--- src/rtl/sdma_chan_arbiter.sv ---
// Round-robin arbiter sharing one SDMA channel of the cell macro between
// N_REQ fabric requesters; sequences Req/Sreq -> Active -> Done with timeout.
module sdma_chan_arbiter #(
    parameter int              N_REQ   = 2,
    parameter int              TO_W    = 16,
    parameter logic [TO_W-1:0] TIMEOUT = 16'd1000
) (
    input  logic             WB_CLK,
    input  logic             WB_RST_n,
    input  logic             enable_i,
    input  logic [N_REQ-1:0] req_i,
    input  logic [N_REQ-1:0] sreq_i,
    output logic [N_REQ-1:0] grant_o,
    output logic [N_REQ-1:0] done_o,
    output logic [N_REQ-1:0] err_o,
    output logic             err_sts_o,
    input  logic             err_clr_i,
    output logic             busy_o,
    output logic             SDMA_Req_o,
    output logic             SDMA_Sreq_o,
    input  logic             SDMA_Active_i,
    input  logic             SDMA_Done_i
);

    localparam int PTR_W = (N_REQ > 1) ? $clog2(N_REQ) : 1;

    typedef enum logic [1:0] {
        ST_IDLE     = 2'd0,
        ST_WAIT_ACT = 2'd1,
        ST_XFER     = 2'd2
    } state_t;

    function automatic logic [PTR_W-1:0] ptr_inc(input logic [PTR_W-1:0] p);
        logic [PTR_W-1:0] r;
        if (p == PTR_W'(N_REQ - 1)) begin
            r = {PTR_W{1'b0}};
        end else begin
            r = p + PTR_W'(1);
        end
        return r;
    endfunction

    // First set request at or after ptr, wrapping modulo N_REQ.
    function automatic logic [PTR_W-1:0] rr_pick(input logic [N_REQ-1:0] req,
                                                 input logic [PTR_W-1:0] ptr);
        logic [PTR_W-1:0] idx;
        logic [PTR_W-1:0] sel;
        logic             found;
        idx   = ptr;
        sel   = ptr;
        found = 1'b0;
        for (int i = 0; i < N_REQ; i++) begin
            if (!found && req[idx]) begin
                sel   = idx;
                found = 1'b1;
            end else begin
                found = found;
            end
            idx = ptr_inc(idx);
        end
        return sel;
    endfunction

    function automatic logic [N_REQ-1:0] onehot(input logic [PTR_W-1:0] idx);
        logic [N_REQ-1:0] v;
        v      = {N_REQ{1'b0}};
        v[idx] = 1'b1;
        return v;
    endfunction

    state_t           state_r, state_nxt_s;
    logic [TO_W-1:0]  cnt_r, cnt_nxt_s;
    logic [PTR_W-1:0] rr_ptr_r, rr_nxt_s;
    logic [PTR_W-1:0] gidx_r, gidx_nxt_s;
    logic [PTR_W-1:0] pick_s;
    logic [N_REQ-1:0] grant_r, grant_nxt_s;
    logic [N_REQ-1:0] done_r, done_nxt_s;
    logic [N_REQ-1:0] err_r, err_nxt_s;
    logic             err_sts_r, err_sts_nxt_s;
    logic             busy_r, busy_nxt_s;
    logic             req_r, req_nxt_s;
    logic             sreq_r, sreq_nxt_s;
    logic             fin_ok_s, fin_err_s;

    // Next-state and next-output computation for the handshake sequencer.
    always_comb begin
        state_nxt_s = state_r;
        cnt_nxt_s   = cnt_r;
        rr_nxt_s    = rr_ptr_r;
        gidx_nxt_s  = gidx_r;
        grant_nxt_s = grant_r;
        req_nxt_s   = req_r;
        sreq_nxt_s  = sreq_r;
        done_nxt_s  = {N_REQ{1'b0}};
        err_nxt_s   = {N_REQ{1'b0}};
        busy_nxt_s  = busy_r;
        fin_ok_s    = 1'b0;
        fin_err_s   = 1'b0;
        pick_s      = rr_pick(req_i, rr_ptr_r);

        case (state_r)
            ST_IDLE: begin
                if (enable_i && (|req_i)) begin
                    gidx_nxt_s  = pick_s;
                    grant_nxt_s = onehot(pick_s);
                    req_nxt_s   = 1'b1;
                    sreq_nxt_s  = sreq_i[pick_s];
                    cnt_nxt_s   = {TO_W{1'b0}};
                    state_nxt_s = ST_WAIT_ACT;
                end else begin
                    grant_nxt_s = {N_REQ{1'b0}};
                    req_nxt_s   = 1'b0;
                    sreq_nxt_s  = 1'b0;
                end
            end
            ST_WAIT_ACT: begin
                if (SDMA_Active_i && SDMA_Done_i) begin
                    fin_ok_s = 1'b1;
                end else if (SDMA_Active_i) begin
                    req_nxt_s   = 1'b0;
                    sreq_nxt_s  = 1'b0;
                    cnt_nxt_s   = {TO_W{1'b0}};
                    state_nxt_s = ST_XFER;
                end else if (cnt_r == TIMEOUT - TO_W'(1)) begin
                    fin_err_s = 1'b1;
                end else begin
                    cnt_nxt_s = cnt_r + TO_W'(1);
                end
            end
            ST_XFER: begin
                if (SDMA_Done_i) begin
                    fin_ok_s = 1'b1;
                end else if (cnt_r == TIMEOUT - TO_W'(1)) begin
                    fin_err_s = 1'b1;
                end else begin
                    cnt_nxt_s = cnt_r + TO_W'(1);
                end
            end
            default: begin
                state_nxt_s = ST_IDLE;
                grant_nxt_s = {N_REQ{1'b0}};
                req_nxt_s   = 1'b0;
                sreq_nxt_s  = 1'b0;
                cnt_nxt_s   = {TO_W{1'b0}};
            end
        endcase

        // Completion and abort share the release path; only the pulse differs.
        if (fin_ok_s || fin_err_s) begin
            state_nxt_s = ST_IDLE;
            grant_nxt_s = {N_REQ{1'b0}};
            req_nxt_s   = 1'b0;
            sreq_nxt_s  = 1'b0;
            cnt_nxt_s   = {TO_W{1'b0}};
            rr_nxt_s    = ptr_inc(gidx_r);
            done_nxt_s  = fin_ok_s ? onehot(gidx_r) : {N_REQ{1'b0}};
            err_nxt_s   = fin_err_s ? onehot(gidx_r) : {N_REQ{1'b0}};
            busy_nxt_s  = 1'b0;
        end else begin
            busy_nxt_s = (state_nxt_s != ST_IDLE);
        end

        if (fin_err_s) begin
            err_sts_nxt_s = 1'b1;
        end else if (err_clr_i) begin
            err_sts_nxt_s = 1'b0;
        end else begin
            err_sts_nxt_s = err_sts_r;
        end
    end

    // State and registered-output flops.
    always_ff @(posedge WB_CLK or negedge WB_RST_n) begin
        if (!WB_RST_n) begin
            state_r   <= ST_IDLE;
            cnt_r     <= {TO_W{1'b0}};
            rr_ptr_r  <= {PTR_W{1'b0}};
            gidx_r    <= {PTR_W{1'b0}};
            grant_r   <= {N_REQ{1'b0}};
            done_r    <= {N_REQ{1'b0}};
            err_r     <= {N_REQ{1'b0}};
            err_sts_r <= 1'b0;
            busy_r    <= 1'b0;
            req_r     <= 1'b0;
            sreq_r    <= 1'b0;
        end else begin
            state_r   <= state_nxt_s;
            cnt_r     <= cnt_nxt_s;
            rr_ptr_r  <= rr_nxt_s;
            gidx_r    <= gidx_nxt_s;
            grant_r   <= grant_nxt_s;
            done_r    <= done_nxt_s;
            err_r     <= err_nxt_s;
            err_sts_r <= err_sts_nxt_s;
            busy_r    <= busy_nxt_s;
            req_r     <= req_nxt_s;
            sreq_r    <= sreq_nxt_s;
        end
    end

    assign grant_o     = grant_r;
    assign done_o      = done_r;
    assign err_o       = err_r;
    assign err_sts_o   = err_sts_r;
    assign busy_o      = busy_r;
    assign SDMA_Req_o  = req_r;
    assign SDMA_Sreq_o = sreq_r;

endmodule
--- config.mk ---
export PLATFORM = ihp-sg13g2
export DESIGN_NAME = sdma_chan_arbiter
export DESIGN_NICKNAME = d
export VERILOG_FILES = /design/src/rtl/sdma_chan_arbiter.sv
export SDC_FILE = /design/constraint.sdc
export NUM_CORES = 1
export LEC_CHECK = 0
export BUFFER_PORTS_ARGS = -buffer_cell sg13g2_buf_2
export CELL_PAD_IN_SITES_DETAIL_PLACEMENT = 1
export CELL_PAD_IN_SITES_GLOBAL_PLACEMENT = 2
export CORE_UTILIZATION = 41
export DETAILED_ROUTE_END_ITERATION = 12
export GPL_ROUTABILITY_DRIVEN = 0
export HOLD_SLACK_MARGIN = 0.05
export MAX_ROUTING_LAYER = Metal4
export PLACE_DENSITY_LB_ADDON = 0.25
export SYNTH_ARGS = -nofsm -noshare
export SYNTH_HDL_FRONTEND = slang
export SYNTH_SLANG_ARGS = --single-unit
--- constraint.sdc ---
create_clock -name WB_CLK -period 3.9 [get_ports WB_CLK]
set_input_delay 0.195 -clock WB_CLK [delete_from_list [all_inputs] [get_ports WB_CLK]]
set_output_delay 0.195 -clock WB_CLK [all_outputs]
set_load 0.005 [all_outputs]
=== After elaboration in Yosys (flattened, before gate mapping) ===
Index checks and enable logic that the tools add are counted.

* Bits in registers: 30
* Input port bits: 10
* Output and inout bits: 10
* Logic and storage cells: 96

* $add $sub $neg: 3
* Magnitude comparators: 6
* Equality and inequality tests: 9
* Multiplexer cells: 52
* Reduce and logical (&&, ||, !) cells: 15

{| class="wikitable"
|+ Operators by type and width
! operator !! count
|-
| $mux W16 || 6
|-
| $pmux W16 S3 || 1
|-
| $mux W1 || 27
|-
| $mux W2 || 10
|-
| $add A16 B1 Y16 const B || 1
|-
| $eq A16 B10 Y1 const B || 1
|-
| $ne A3 B3 Y1 const B || 4
|-
| $lt A1 B2 Y1 const B || 4
|-
| $pmux W1 S3 || 2
|-
| $pmux W2 S3 || 1
|-
| $reduce_and A3 Y1 || 2
|-
| $logic_and A1 B1 Y1 || 5
|-
| $pmux W1 S2 || 2
|-
| $pmux W2 S2 || 1
|-
| $reduce_bool A2 Y1 || 2
|-
| $reduce_or A2 Y1 || 2
|-
| $add A1 B1 Y1 const B || 2
|-
| $demux W1 S1 || 2
|-
| $eq A2 B1 Y1 const B || 1
|-
| $eq A2 B2 Y1 const B || 1
|-
| $ge A1 B1 Y1 const B || 2
|-
| $logic_not A2 Y1 || 1
|-
| $ne A2 B1 Y1 const B || 1
|-
| $ne A2 B2 Y1 const B || 1
|-
| 3 further kinds || 3
|}

=== Depth between registers and ports, before layout ===
Gate-level depths: netlist of run 1.

* Word-level depth: 13
* Gate-level depth with buffers: 7
* Gate-level depth less buffers: 5

=== Least setup slack after synthesis of run 1 ===
No wires, ideal clock.

* Path type: flip-flop to flip-flop
* From: reg cnt_r[12]
* To: reg cnt_r[10]
* Arrival: 1.095 ns
* Path slack: 2.683 ns
* Stages on the path, launching flop included: 7
* Path buffers: 1
* Clock period less this slack: 1.217 ns
* Path through: dfrbpq_1 -> or4_2 -> nor4_2 -> or2_1 -> buf_4 -> o21ai_1 -> mux2_1

* Longest elaborated chain between the ends: 8

{| class="wikitable"
|+ Ends and longest elaborated chain
! what !! line !! RTL
|-
| from (decl) || 72 || <nowiki>logic [TO_W-1:0] cnt_r, cnt_nxt_s;</nowiki>
|-
| from (signal assigned) || 176 || <nowiki>cnt_r <= {TO_W{1'b0}};</nowiki>
|-
| from (signal assigned) || 188 || <nowiki>cnt_r <= cnt_nxt_s;</nowiki>
|-
| $eq A16 B10 Y1 * || 124, 133 ||
|-
| $mux W1 || 124, 133 ||
|-
| $mux W1 || 119 || <nowiki>end else if (SDMA_Active_i) begin</nowiki>
|-
| $mux W1 || 117 || <nowiki>if (SDMA_Active_i && SDMA_Done_i) begin</nowiki>
|-
| $pmux W1 S2 || 101 || <nowiki>case (state_r)</nowiki>
|-
| $logic_or A1 B1 Y1 || 149 || <nowiki>if (fin_ok_s || fin_err_s) begin</nowiki>
|-
| $ne A3 B3 Y1 (no source line) || -- ||
|-
| $reduce_and A3 Y1 (no source line) || -- ||
|}

Mark *: on every way between the ends. The rest lies on a longest branch, timed or not. The select of a mux whose other input is x is not followed.
A chain may end at the register's enable or synchronous reset.

=== Worst setup path in the final report of run 1 ===
* From: reg cnt_r[5]
* To: reg cnt_r[13]

* Longest elaborated chain between the ends: 8

{| class="wikitable"
|+ Ends and longest elaborated chain
! what
|-
| parallel branches: the longest is 8 deep, another holds $add A16 B1 Y16
|}

Several ways; the timed one is not identified. The select of a mux whose other input is x is not followed.

==> flow_summary_export.csv, run 1 <==
group,metric,value,unit
power_and_ir_drop,finalPower,0.727,mW
detailed_routing,wl_metal3,2010,um
finish,drive_above_1_share,0.168,
grt,grt_use_total,0.0775,
worst_setup_path,arrival,1.74,ns
synthesis,ys_warn_count,1,
min_path,hold_depth,2,
worst_setup_path,reg2reg_from,"cnt_r[5]",
synthesis,yosysTopAreaCell,"dfrbpq_1",
timing,tns,0,ns
worst_setup_path,rrSetupSlack,2.25,ns
finish,multi_input_area,1140,um^2
detailed_routing,firstDrtPassIters,4,
detailed_routing,drt-vias-per-instance,6.42,
floorplan,die_area,13600,um^2
synthesis,synthesis.instances,162,
detailed_routing,drc,0,
clock_tree,cts_buffers,9,
worst_setup_path,critPathMaxFanout,7,
synthesis,ys.flop_type,"dfrbpq_1",
floorplan,die_h,117,um
synthesis,syn_avg_cell_area,16.8,um^2
min_path,holdPathEnd,"state_r[1]",
timing,drv_fanout,0,
detailed_routing,finalWirelength,5090,um
worst_setup_path,critical_path_class,"register to register",
power_and_ir_drop,ir_worst_vdd,0.00177,V
detailed_routing,highest_layer,"Metal4",
worst_setup_path,critPathBufInv,2,
worst_setup_path,start_kind,"register",
timing,max_freq,0.607,GHz
timing,slew_headroom,0.825,
run_status,outcome,"finished clean",
power_and_ir_drop,internal_power,0.582,mW
synthesis,netlist-cell-type-count,27,
worst_setup_path,crit_top_cell,"buf_1",
power_and_ir_drop,power.density,238,nW/um^2
grt,grt_pass1_vias,1313,
timing,final.period_utilization,0.422,
power_and_ir_drop,leakagePower,205,nW
power_and_ir_drop,p_sw_frac,0.199,
timing,tightest_slew,0.440,ns
timing,grt_setup_unrepaired,"no",
power_and_ir_drop,p_switching,0.145,mW
worst_setup_path,cp-end-kind,"register",
synthesis,synth_seq_cells,30,
placement,io_buffers,19,
detailed_routing,avgRoutedWirePerCell,26.0,um
timing,fin_hold_ws,0.109,ns
worst_setup_path,cp_slowest_cell,"nor4_2",
min_path,min_from,"SDMA_Done_i",
clock_tree,cts_htree_levels,3,
synthesis,synth_top_area_frac,0.540,
grt,grt_max_degree,9,
synthesis,syn_area,2720,um^2
grt,grt_overflow,0,
detailed_routing,dr_wl_metal4,106,um
floorplan,start_util,0.423,
floorplan,core,6440,um^2
finish,finish.utilization,0.474,
worst_setup_path,crit_chain,"nand4_1, nor4_2, nor2_2, buf_1, buf_1, nor2_1, o21ai_1",
placement,hpwl,3830,um
synthesis,synth_seq_area_share,0.540,
clock_tree,holdBufCountCts,0,
timing,drv_slew,0,
grt,antenna_found_initial,0,
worst_setup_path,r2r_end,"cnt_r[13]",
timing,setup_viol,0,
clock_tree,cts_root_buffer,"buf_4",
floorplan,die_x,117,um
power_and_ir_drop,pwr-share-clk,0.221,
detailed_routing,drtAntennaViolNets,0,
clock_tree,cts.sinks,30,
detailed_routing,metal2_length,2980,um
min_path,worstHoldPathType,"primary input to register",
clock_tree,cts_tree,"built",
synthesis,syn_nets,172,
synthesis,synth_area_leaders,"dfrbpq_1 54%, o21ai_1 6.7%, nor2_1 4.5%",
worst_setup_path,required,4.00,ns
finish,fillCellCount,451,
power_and_ir_drop,p_comb_frac,0.126,
floorplan,rows,21,
timing,clock_skew,0.00522,ns
power_and_ir_drop,power_frac_seq,0.654,
worst_setup_path,path_delay_family,"simple AND/OR/NAND/NOR gates",
worst_setup_path,max_stage_delay,0.32,ns
floorplan,ios,20,
clock_tree,cts_resized,0,
clock_tree,clk_latency,0.22,ns
clock_tree,clk_path_buf_depth,2,
finish,regArea,1470,um^2
timing,hold_viol_final,0,
finish,final_nets,206,
grt,grt_pass1_wl,8240,um
floorplan,taps,0,
finish,diodes,0,
detailed_routing,num_vias,1259,
clock_tree,path_clk_slew,0.04,ns
detailed_routing,drt-initial-drc-count,56,
clock_tree,post-cts-setup-buffer-count,0,
worst_setup_path,rr_worst_depth,7,
flow_run,maxCapViolations,0,
timing,finalCriticalPeriod,1.65,ns
finish,area_growth,12.1,%
==> worst max path at each step <==
stage               startpoint         to  slack [ns]  depth (start not counted)
detailed placement    cnt_r[5]  cnt_r[13]        2.28                          7
global route          cnt_r[5]  cnt_r[13]        2.12                          7
floorplan            cnt_r[12]  cnt_r[10]        2.68                          6
global placement     cnt_r[12]   cnt_r[9]        2.39                          7
CTS                   cnt_r[5]  cnt_r[13]        2.27                          7
finish                cnt_r[5]  cnt_r[13]        2.25                          7
==> sequential cells by signal, summed over array words and instances (netlist names) <==
| name | count |
|---|---|
| gidx_r | 1 |
| state_r | 2 |
| SDMA_Req_o | 1 |
| grant_o | 2 |
| done_o | 2 |
| busy_o | 1 |
| SDMA_Sreq_o | 1 |
| err_sts_o | 1 |
| cnt_r | 16 |
| rr_ptr_r | 1 |
| err_o | 2 |
==> metrics by stage <==
step	instances	setup slack (ns)	instance area, um^2
finish	196	2.25	3050
floorplan	162	2.68	2720
detailed placement	185	2.28	2910
CTS	196	2.27	3050
global route	196	2.12	3050
global placement	185	2.39	2910
==> routing by layer <==
layer,vias up,global-route usage
Metal1,653,-
Metal2,585,0.157
Metal3,21,0.0756
Metal4,0,0.000702
Metal5,-,-
==> cells in the mapped netlist (2+ instances only) <==
master,instances
a21oi_1,11
a22oi_1,2
nor3_1,5
nand3_1,4
mux2_1,4
buf_1,2
nor2_1,17
nand3b_1,2
a21o_1,6
nand2b_1,6
nor2b_1,2
nand2_1,12
inv_1,12
nor4_1,3
buf_4,2
nand4_1,6
and2_1,5
or2_1,2
dfrbpq_1,30
xor2_1,2
nor4_2,2
o21ai_1,20
==> worst reg2reg max path, stage delays in order (launching register included) <==
cell and delay, ns:
dfrbpq_1 0.23, nand4_1 0.29, nor4_2 0.32, nor2_2 0.15
buf_1 0.15, buf_1 0.16, nor2_1 0.15, o21ai_1 0.09
==> area by class of cell <==
class / count / area share
clock buffer: 9 / 0.0428
clock inverter: 2 / 0.00357
inverter: 12 / 0.0214
multi-input combinational: 116 / 0.375
sequential: 30 / 0.482
timing repair buffer: 27 / 0.0755
==> power by group through the flow <==
stage	combinational, mW	clock [mW]	sequential, mW
after floorplan	0.0601	0	0.476
final	0.0915	0.160	0.475
after global placement	0.0896	0	0.478
after CTS	0.0930	0.166	0.476
after detailed placement	0.0928	0	0.480
after global routing	0.103	0.179	0.478
==> kinds of logic (layout without fill, tap and decap cells) <==
| kind of cell | Yosys count | count (layout) | share of synthesized area |
|---|---|---|---|
| buffers and inverters | 16 | 50 | 0.0400 |
| XOR/XNOR | 2 | 2 | 0.0107 |
| multiplexers | 4 | 4 | 0.0266 |
| flip-flops | 30 | 30 | 0.540 |
| AND/OR/NAND/NOR | 71 | 71 | 0.244 |
| AO/OA/AOI/OAI | 39 | 39 | 0.139 |
==> cells in the final DEF (no fill, tap or decap), types with 3 or more instances in the layout <==
| cell | count |
|---|---|
| a21o_1 | 6 |
| a21oi_1 | 11 |
| and2_1 | 5 |
| buf_1 | 8 |
| buf_2 | 19 |
| buf_4 | 9 |
| dfrbpq_1 | 30 |
| inv_1 | 14 |
| mux2_1 | 4 |
| nand2_1 | 12 |
| nand2b_1 | 6 |
| nand3_1 | 4 |
| nand4_1 | 6 |
| nor2_1 | 17 |
| nor3_1 | 5 |
| nor4_1 | 3 |
| o21ai_1 | 20 |
Note: power is estimated with default switching activity, not from simulation.
==> inputs of run 2 (changes only) <==
--- a/config.mk
+++ b/config.mk
@@ -8,7 +8,7 @@
 export BUFFER_PORTS_ARGS = -buffer_cell sg13g2_buf_2
 export CELL_PAD_IN_SITES_DETAIL_PLACEMENT = 1
 export CELL_PAD_IN_SITES_GLOBAL_PLACEMENT = 2
-export CORE_UTILIZATION = 41
+export CORE_UTILIZATION = 34
 export DETAILED_ROUTE_END_ITERATION = 12
 export GPL_ROUTABILITY_DRIVEN = 0
 export HOLD_SLACK_MARGIN = 0.05
==> constraint.sdc (replaced) <==
create_clock -name WB_CLK -period 1.5 [get_ports WB_CLK]
set_input_delay 0.075 -clock WB_CLK [delete_from_list [all_inputs] [get_ports WB_CLK]]
set_output_delay 0.075 -clock WB_CLK [all_outputs]
set_load 0.005 [all_outputs]
==> run 2 against run 1 <==
Count of clock-buffer cells in the layout did not move. Design area increased by 2.1%. Cell count up 2.6%. Wire length is 4.2% higher. Via count increased by 0.87%. Flip-flop and latch count is the same. Die area increased by 14%.
==> flow_summary_export.csv, run 2 (same netlist as run 1, synthesis figures left out) <==
group,metric,value,unit
run_status,outcome,"finished clean",
floorplan,die_h,125,um
timing,drv_slew,0,
worst_setup_path,required,1.60,ns
power_and_ir_drop,leakagePower,283,nW
clock_tree,cts_buffers,9,
clock_tree,cts_root_buffer,"buf_4",
clock_tree,cts_resized,0,
power_and_ir_drop,finalPower,1.89,mW
worst_setup_path,cp-end-kind,"register",
timing,slew_headroom,0.804,
clock_tree,cts_tree,"built",
detailed_routing,avgRoutedWirePerCell,26.4,um
power_and_ir_drop,p_comb_frac,0.130,
placement,hpwl,4050,um
worst_setup_path,start_kind,"register",
clock_tree,cts.sinks,30,
clock_tree,cts_htree_levels,3,
detailed_routing,firstDrtPassIters,4,
clock_tree,clk_path_buf_depth,2,
finish,diodes,0,
finish,fin_area,3120,um^2
grt,antenna_found_initial,0,
worst_setup_path,rr_worst_depth,6,
min_path,worstHoldPathType,"primary input to asynchronous set/reset pin",
power_and_ir_drop,ir_worst_vdd,0.00590,V
floorplan,start_util,0.353,
worst_setup_path,rrSetupSlack,0.17,ns
floorplan,ios,20,
power_and_ir_drop,power_frac_seq,0.652,
grt,grt_overflow,0,
timing,final.period_utilization,0.884,
clock_tree,clk_latency,0.22,ns
finish,final_nets,211,
power_and_ir_drop,power.density,608,nW/um^2
finish,drive_above_1_share,0.174,
detailed_routing,drc,0,
floorplan,taps,0,
timing,grt_setup_unrepaired,"no",
worst_setup_path,arrival,1.42,ns
placement,io_buffers,19,
worst_setup_path,reg2reg_from,"cnt_r[12]",
power_and_ir_drop,p_sw_frac,0.199,
grt,grt_use_total,0.0730,
grt,grt_max_degree,9,
finish,fillCellCount,546,
floorplan,core,7720,um^2
finish,regArea,1470,um^2
detailed_routing,finalWirelength,5310,um
timing,max_freq,0.754,GHz
timing,tightest_slew,0.491,ns
floorplan,die_area,15500,um^2
power_and_ir_drop,pwr-share-clk,0.219,
timing,hold_viol_final,0,
worst_setup_path,r2r_end,"cnt_r[13]",
finish,layout_common_cells,"30 x dfrbpq_1, 20 x o21ai_1, 20 x buf_2",
clock_tree,path_clk_slew,0.04,ns
detailed_routing,drtAntennaViolNets,0,
detailed_routing,drt-initial-drc-count,82,
detailed_routing,metal2_length,2980,um
detailed_routing,drt-vias-per-instance,6.32,
worst_setup_path,critical_path_class,"register to register",
timing,setup_viol,0,
timing,drv_fanout,0,
timing,tns,0,ns
power_and_ir_drop,internal_power,1.52,mW
timing,clock_skew,0.00609,ns
grt,grt_pass1_wl,8930,um
detailed_routing,num_vias,1270,
grt,grt_pass1_vias,1396,
worst_setup_path,critPathMaxFanout,7,
detailed_routing,wl_metal3,2230,um
finish,multi_input_area,1140,um^2
detailed_routing,dr_wl_metal4,106,um
floorplan,rows,23,
floorplan,die_x,125,um
finish,final_common_cell,"dfrbpq_1",
placement,post_dp_cell_area,2930,um^2
finish,top_register,"cnt_r",
timing,finalCriticalPeriod,1.33,ns
flow_run,maxCapViolations,0,
finish,largest_reg_flops,16,
finish,area_growth,14.4,%
power_and_ir_drop,p_switching,0.376,mW
-- run 2: cell count changes in the layout (fill, tap and decap cells not counted), sizes merged --
cell | previous run | this run
buf | 36 | 39
dlygate4sd3 | 0 | 2
-- run 2: how the worst max path moves through the flow --
| stage | from | endpoint | slack [ns] | depth (start not counted) |
|---|---|---|---|---|
| 2_1_floorplan | cnt_r[12] | cnt_r[10] | 0.28 | 6 |
| 3_3_place_gp | cnt_r[12] | rr_ptr_r | 0.20 | 6 |
| 3_5_place_dp | cnt_r[5] | cnt_r[13] | 0.14 | 6 |
| 4_1_cts | cnt_r[5] | cnt_r[13] | 0.12 | 6 |
| 5_1_grt | cnt_r[12] | cnt_r[13] | 0.03 | 6 |
| 6_report | cnt_r[12] | cnt_r[13] | 0.17 | 6 |
-- run 2: worst max-delay path: stages (launching register included) --
cell      delay [ns]
dfrbpq_1        0.22
or4_2           0.28
nor4_2          0.22
nor2_2          0.11
buf_1           0.15
nor2_1          0.15
o21ai_1         0.09
-- run 2: per-layer routing --
layer | share of wire | GRT usage
Metal5 | 0 | -
Metal4 | 0.020 | 0
Metal3 | 0.42 | 0.0761
Metal2 | 0.56 | 0.142
-- run 2: metrics by stage --
step                      utilization  setup WS, ns  hold WS [ns]  std cells
after floorplan                     -         0.283         0.131        162
after global placement          0.379         0.205         0.213        187
after detailed placement        0.379         0.145         0.219        187
after CTS                       0.402         0.123        0.0671        200
after global routing            0.404        0.0333        0.0611        201
final                           0.404         0.174        0.0750        201
-- run 2: cell type report --
type,instances,area share
repair buffers,32,0.0944
clock inverters,2,0.00349
flip-flops and latches,30,0.472
multi-input cells,116,0.368
clock buffers,9,0.0419
inverters,12,0.0210
-- run 2: power by group through the flow --
stage,Clock (mW),Combinational (mW),Sequential [mW]
6_report,0.414,0.246,1.23
5_1_grt,0.465,0.280,1.24
4_1_cts,0.432,0.251,1.23
3_5_place_dp,0,0.247,1.25
3_3_place_gp,0,0.239,1.24
2_1_floorplan,0,0.156,1.24
-- run 2: repair_timing --
item                                    CTS  global route
hold endpoints to repair                  2             0
endpoints found under the setup margin    0             6
hold buffers                              2             0
setup buffers                             0             1
==> inputs of run 3 (changes only) <==
--- a/config.mk
+++ b/config.mk
@@ -5,15 +5,17 @@
 export SDC_FILE = /design/constraint.sdc
 export NUM_CORES = 1
 export LEC_CHECK = 0
-export BUFFER_PORTS_ARGS = -buffer_cell sg13g2_buf_2
 export CELL_PAD_IN_SITES_DETAIL_PLACEMENT = 1
 export CELL_PAD_IN_SITES_GLOBAL_PLACEMENT = 2
-export CORE_UTILIZATION = 34
+export CORE_UTILIZATION = 37
 export DETAILED_ROUTE_END_ITERATION = 12
+export DONT_BUFFER_PORTS = 1
 export GPL_ROUTABILITY_DRIVEN = 0
 export HOLD_SLACK_MARGIN = 0.05
 export MAX_ROUTING_LAYER = Metal4
 export PLACE_DENSITY_LB_ADDON = 0.25
+export RECOVER_POWER = 100
+export REMOVE_ABC_BUFFERS = 1
 export SYNTH_ARGS = -nofsm -noshare
 export SYNTH_HDL_FRONTEND = slang
 export SYNTH_SLANG_ARGS = --single-unit
==> run 3 against run 2 <==
Via count fell by 0.63%. Cell count fell by 7.0%. Highest routed layer unchanged. Clock power barely moved. Flip-flop and latch count did not move. Clock skew fell by 0.00069 ns. Critical path type unchanged. Largest cell class unchanged.
==> flow_summary_export.csv, run 3 (same netlist as run 1, synthesis figures left out) <==
group,metric,value,unit
clock_tree,cts_tree,"built",
detailed_routing,firstDrtPassIters,4,
grt,grt_overflow,0,
worst_setup_path,critPathMaxFanout,6,
run_status,outcome,"finished clean",
detailed_routing,drt-vias-per-instance,6.75,
floorplan,rows,22,
detailed_routing,drt-initial-drc-count,47,
finish,diodes,0,
worst_setup_path,rrSetupSlack,0.15,ns
detailed_routing,finalWirelength,5200,um
worst_setup_path,required,1.60,ns
grt,grt_pass1_wl,7980,um
timing,clock_skew,0.00539,ns
clock_tree,cts.sinks,30,
worst_setup_path,cp-end-kind,"register",
floorplan,die_area,14600,um^2
clock_tree,clk_latency,0.22,ns
power_and_ir_drop,ir_worst_vdd,0.00637,V
timing,tightest_slew,0.428,ns
detailed_routing,num_vias,1262,
grt,grt_use_total,0.0707,
finish,final_nets,197,
clock_tree,clk_path_buf_depth,2,
timing,max_freq,0.743,GHz
grt,grt_max_degree,31,
floorplan,ios,20,
timing,setup_viol,0,
finish,final_common_cell,"dfrbpq_1",
finish,largest_reg_flops,16,
timing,hold_viol_final,0,
timing,slew_headroom,0.829,
finish,top_register,"cnt_r",
placement,io_buffers,0,
detailed_routing,wl_metal3,2270,um
timing,drv_slew,0,
min_path,worstHoldPathType,"primary input to register",
min_path,holdPathEnd,"SDMA_Sreq_o",
clock_tree,cts_resized,0,
timing,drv_fanout,0,
worst_setup_path,reg2reg_from,"cnt_r[12]",
flow_run,maxCapViolations,0,
worst_setup_path,arrival,1.44,ns
timing,fin_hold_ws,0.0832,ns
floorplan,start_util,0.383,
clock_tree,cts_htree_levels,3,
min_path,hold_depth,3,
power_and_ir_drop,finalPower,1.87,mW
detailed_routing,avgRoutedWirePerCell,27.8,um
finish,area_growth,9.59,%
detailed_routing,drtAntennaViolNets,0,
timing,finalCriticalPeriod,1.35,ns
floorplan,die_x,121,um
finish,fillCellCount,506,
power_and_ir_drop,power.density,628,nW/um^2
min_path,min_from,"sreq_i[1]",
worst_setup_path,r2r_end,"rr_ptr_r",
timing,final.period_utilization,0.898,
placement,hpwl,3670,um
worst_setup_path,rr_worst_depth,6,
clock_tree,path_clk_slew,0.04,ns
power_and_ir_drop,leakagePower,252,nW
detailed_routing,metal2_length,2810,um
finish,drive_above_1_share,0.0695,
grt,antenna_found_initial,0,
floorplan,die_h,121,um
worst_setup_path,start_kind,"register",
clock_tree,cts_buffers,9,
worst_setup_path,critical_path_class,"register to register",
floorplan,core,7110,um^2
grt,grt_pass1_vias,1270,
finish,layout_common_cells,"30 x dfrbpq_1, 20 x o21ai_1, 18 x nor2_1",
timing,tns,0,ns
floorplan,taps,0,
clock_tree,cts_root_buffer,"buf_4",
detailed_routing,dr_wl_metal4,120,um
detailed_routing,drc,0,
timing,grt_setup_unrepaired,"no",
run 3: what timing repair did:
| action | CTS | global route |
|---|---|---|
| setup buffers | 0 | 0 |
| hold endpoints to repair | 36 | 0 |
| hold buffers | 4 | 0 |
| setup endpoints to repair | 0 | 2 |
run 3: worst max-delay path, cell delays in order (launching register included):
cell and delay (ns):
dfrbpq_1 0.22, or4_2 0.27, nor4_2 0.21, buf_1 0.16, nand2b_1 0.14, nand2_1 0.07
mux2_1 0.16
run 3: layout make-up:
class | instances | area (um^2) | area share
multi-input cells | 116 | 1140 | 0.382
inverters | 12 | 65.3 | 0.0219
clock buffers | 9 | 131 | 0.0438
flip-flops and latches | 30 | 1470 | 0.492
repair buffers | 18 | 167 | 0.0559
clock inverters | 2 | 10.9 | 0.00365
run 3: stage by stage:
step | instance area, um^2 | utilization | cells | setup WS, ns
6_report | 2980 | 0.420 | 187 | 0.153
5_1_grt | 2980 | 0.420 | 187 | 0.00510
4_1_cts | 2950 | 0.416 | 182 | 0.135
3_5_place_dp | 2750 | 0.387 | 167 | 0.152
3_3_place_gp | 2750 | 0.387 | 167 | 0.157
2_1_floorplan | 2680 | - | 158 | 0.275
run 3: layer usage:
metal / track usage / share of wire / up-vias
Metal1: - / - / 639
Metal2: 0.131 / 0.54 / 592
Metal3: 0.0789 / 0.44 / 31
Metal4: 0 / 0.023 / 0
Metal5: - / 0 / -
run 3: worst max-delay path by stage:
| stage | startpoint | depth (start not counted) | to |
|---|---|---|---|
| after global routing | cnt_r[1] | 6 | cnt_r[15] |
| after detailed placement | cnt_r[0] | 6 | cnt_r[13] |
| after global placement | cnt_r[12] | 6 | rr_ptr_r |
| after CTS | cnt_r[0] | 6 | cnt_r[13] |
| final | cnt_r[12] | 6 | rr_ptr_r |
| after floorplan | cnt_r[12] | 5 | cnt_r[6] |
run 3: power breakdown:
group,switching [mW],internal [mW],total [mW]
Combinational,0.144,0.0876,0.231
Clock,0.190,0.223,0.413
Sequential,0.0383,1.19,1.23
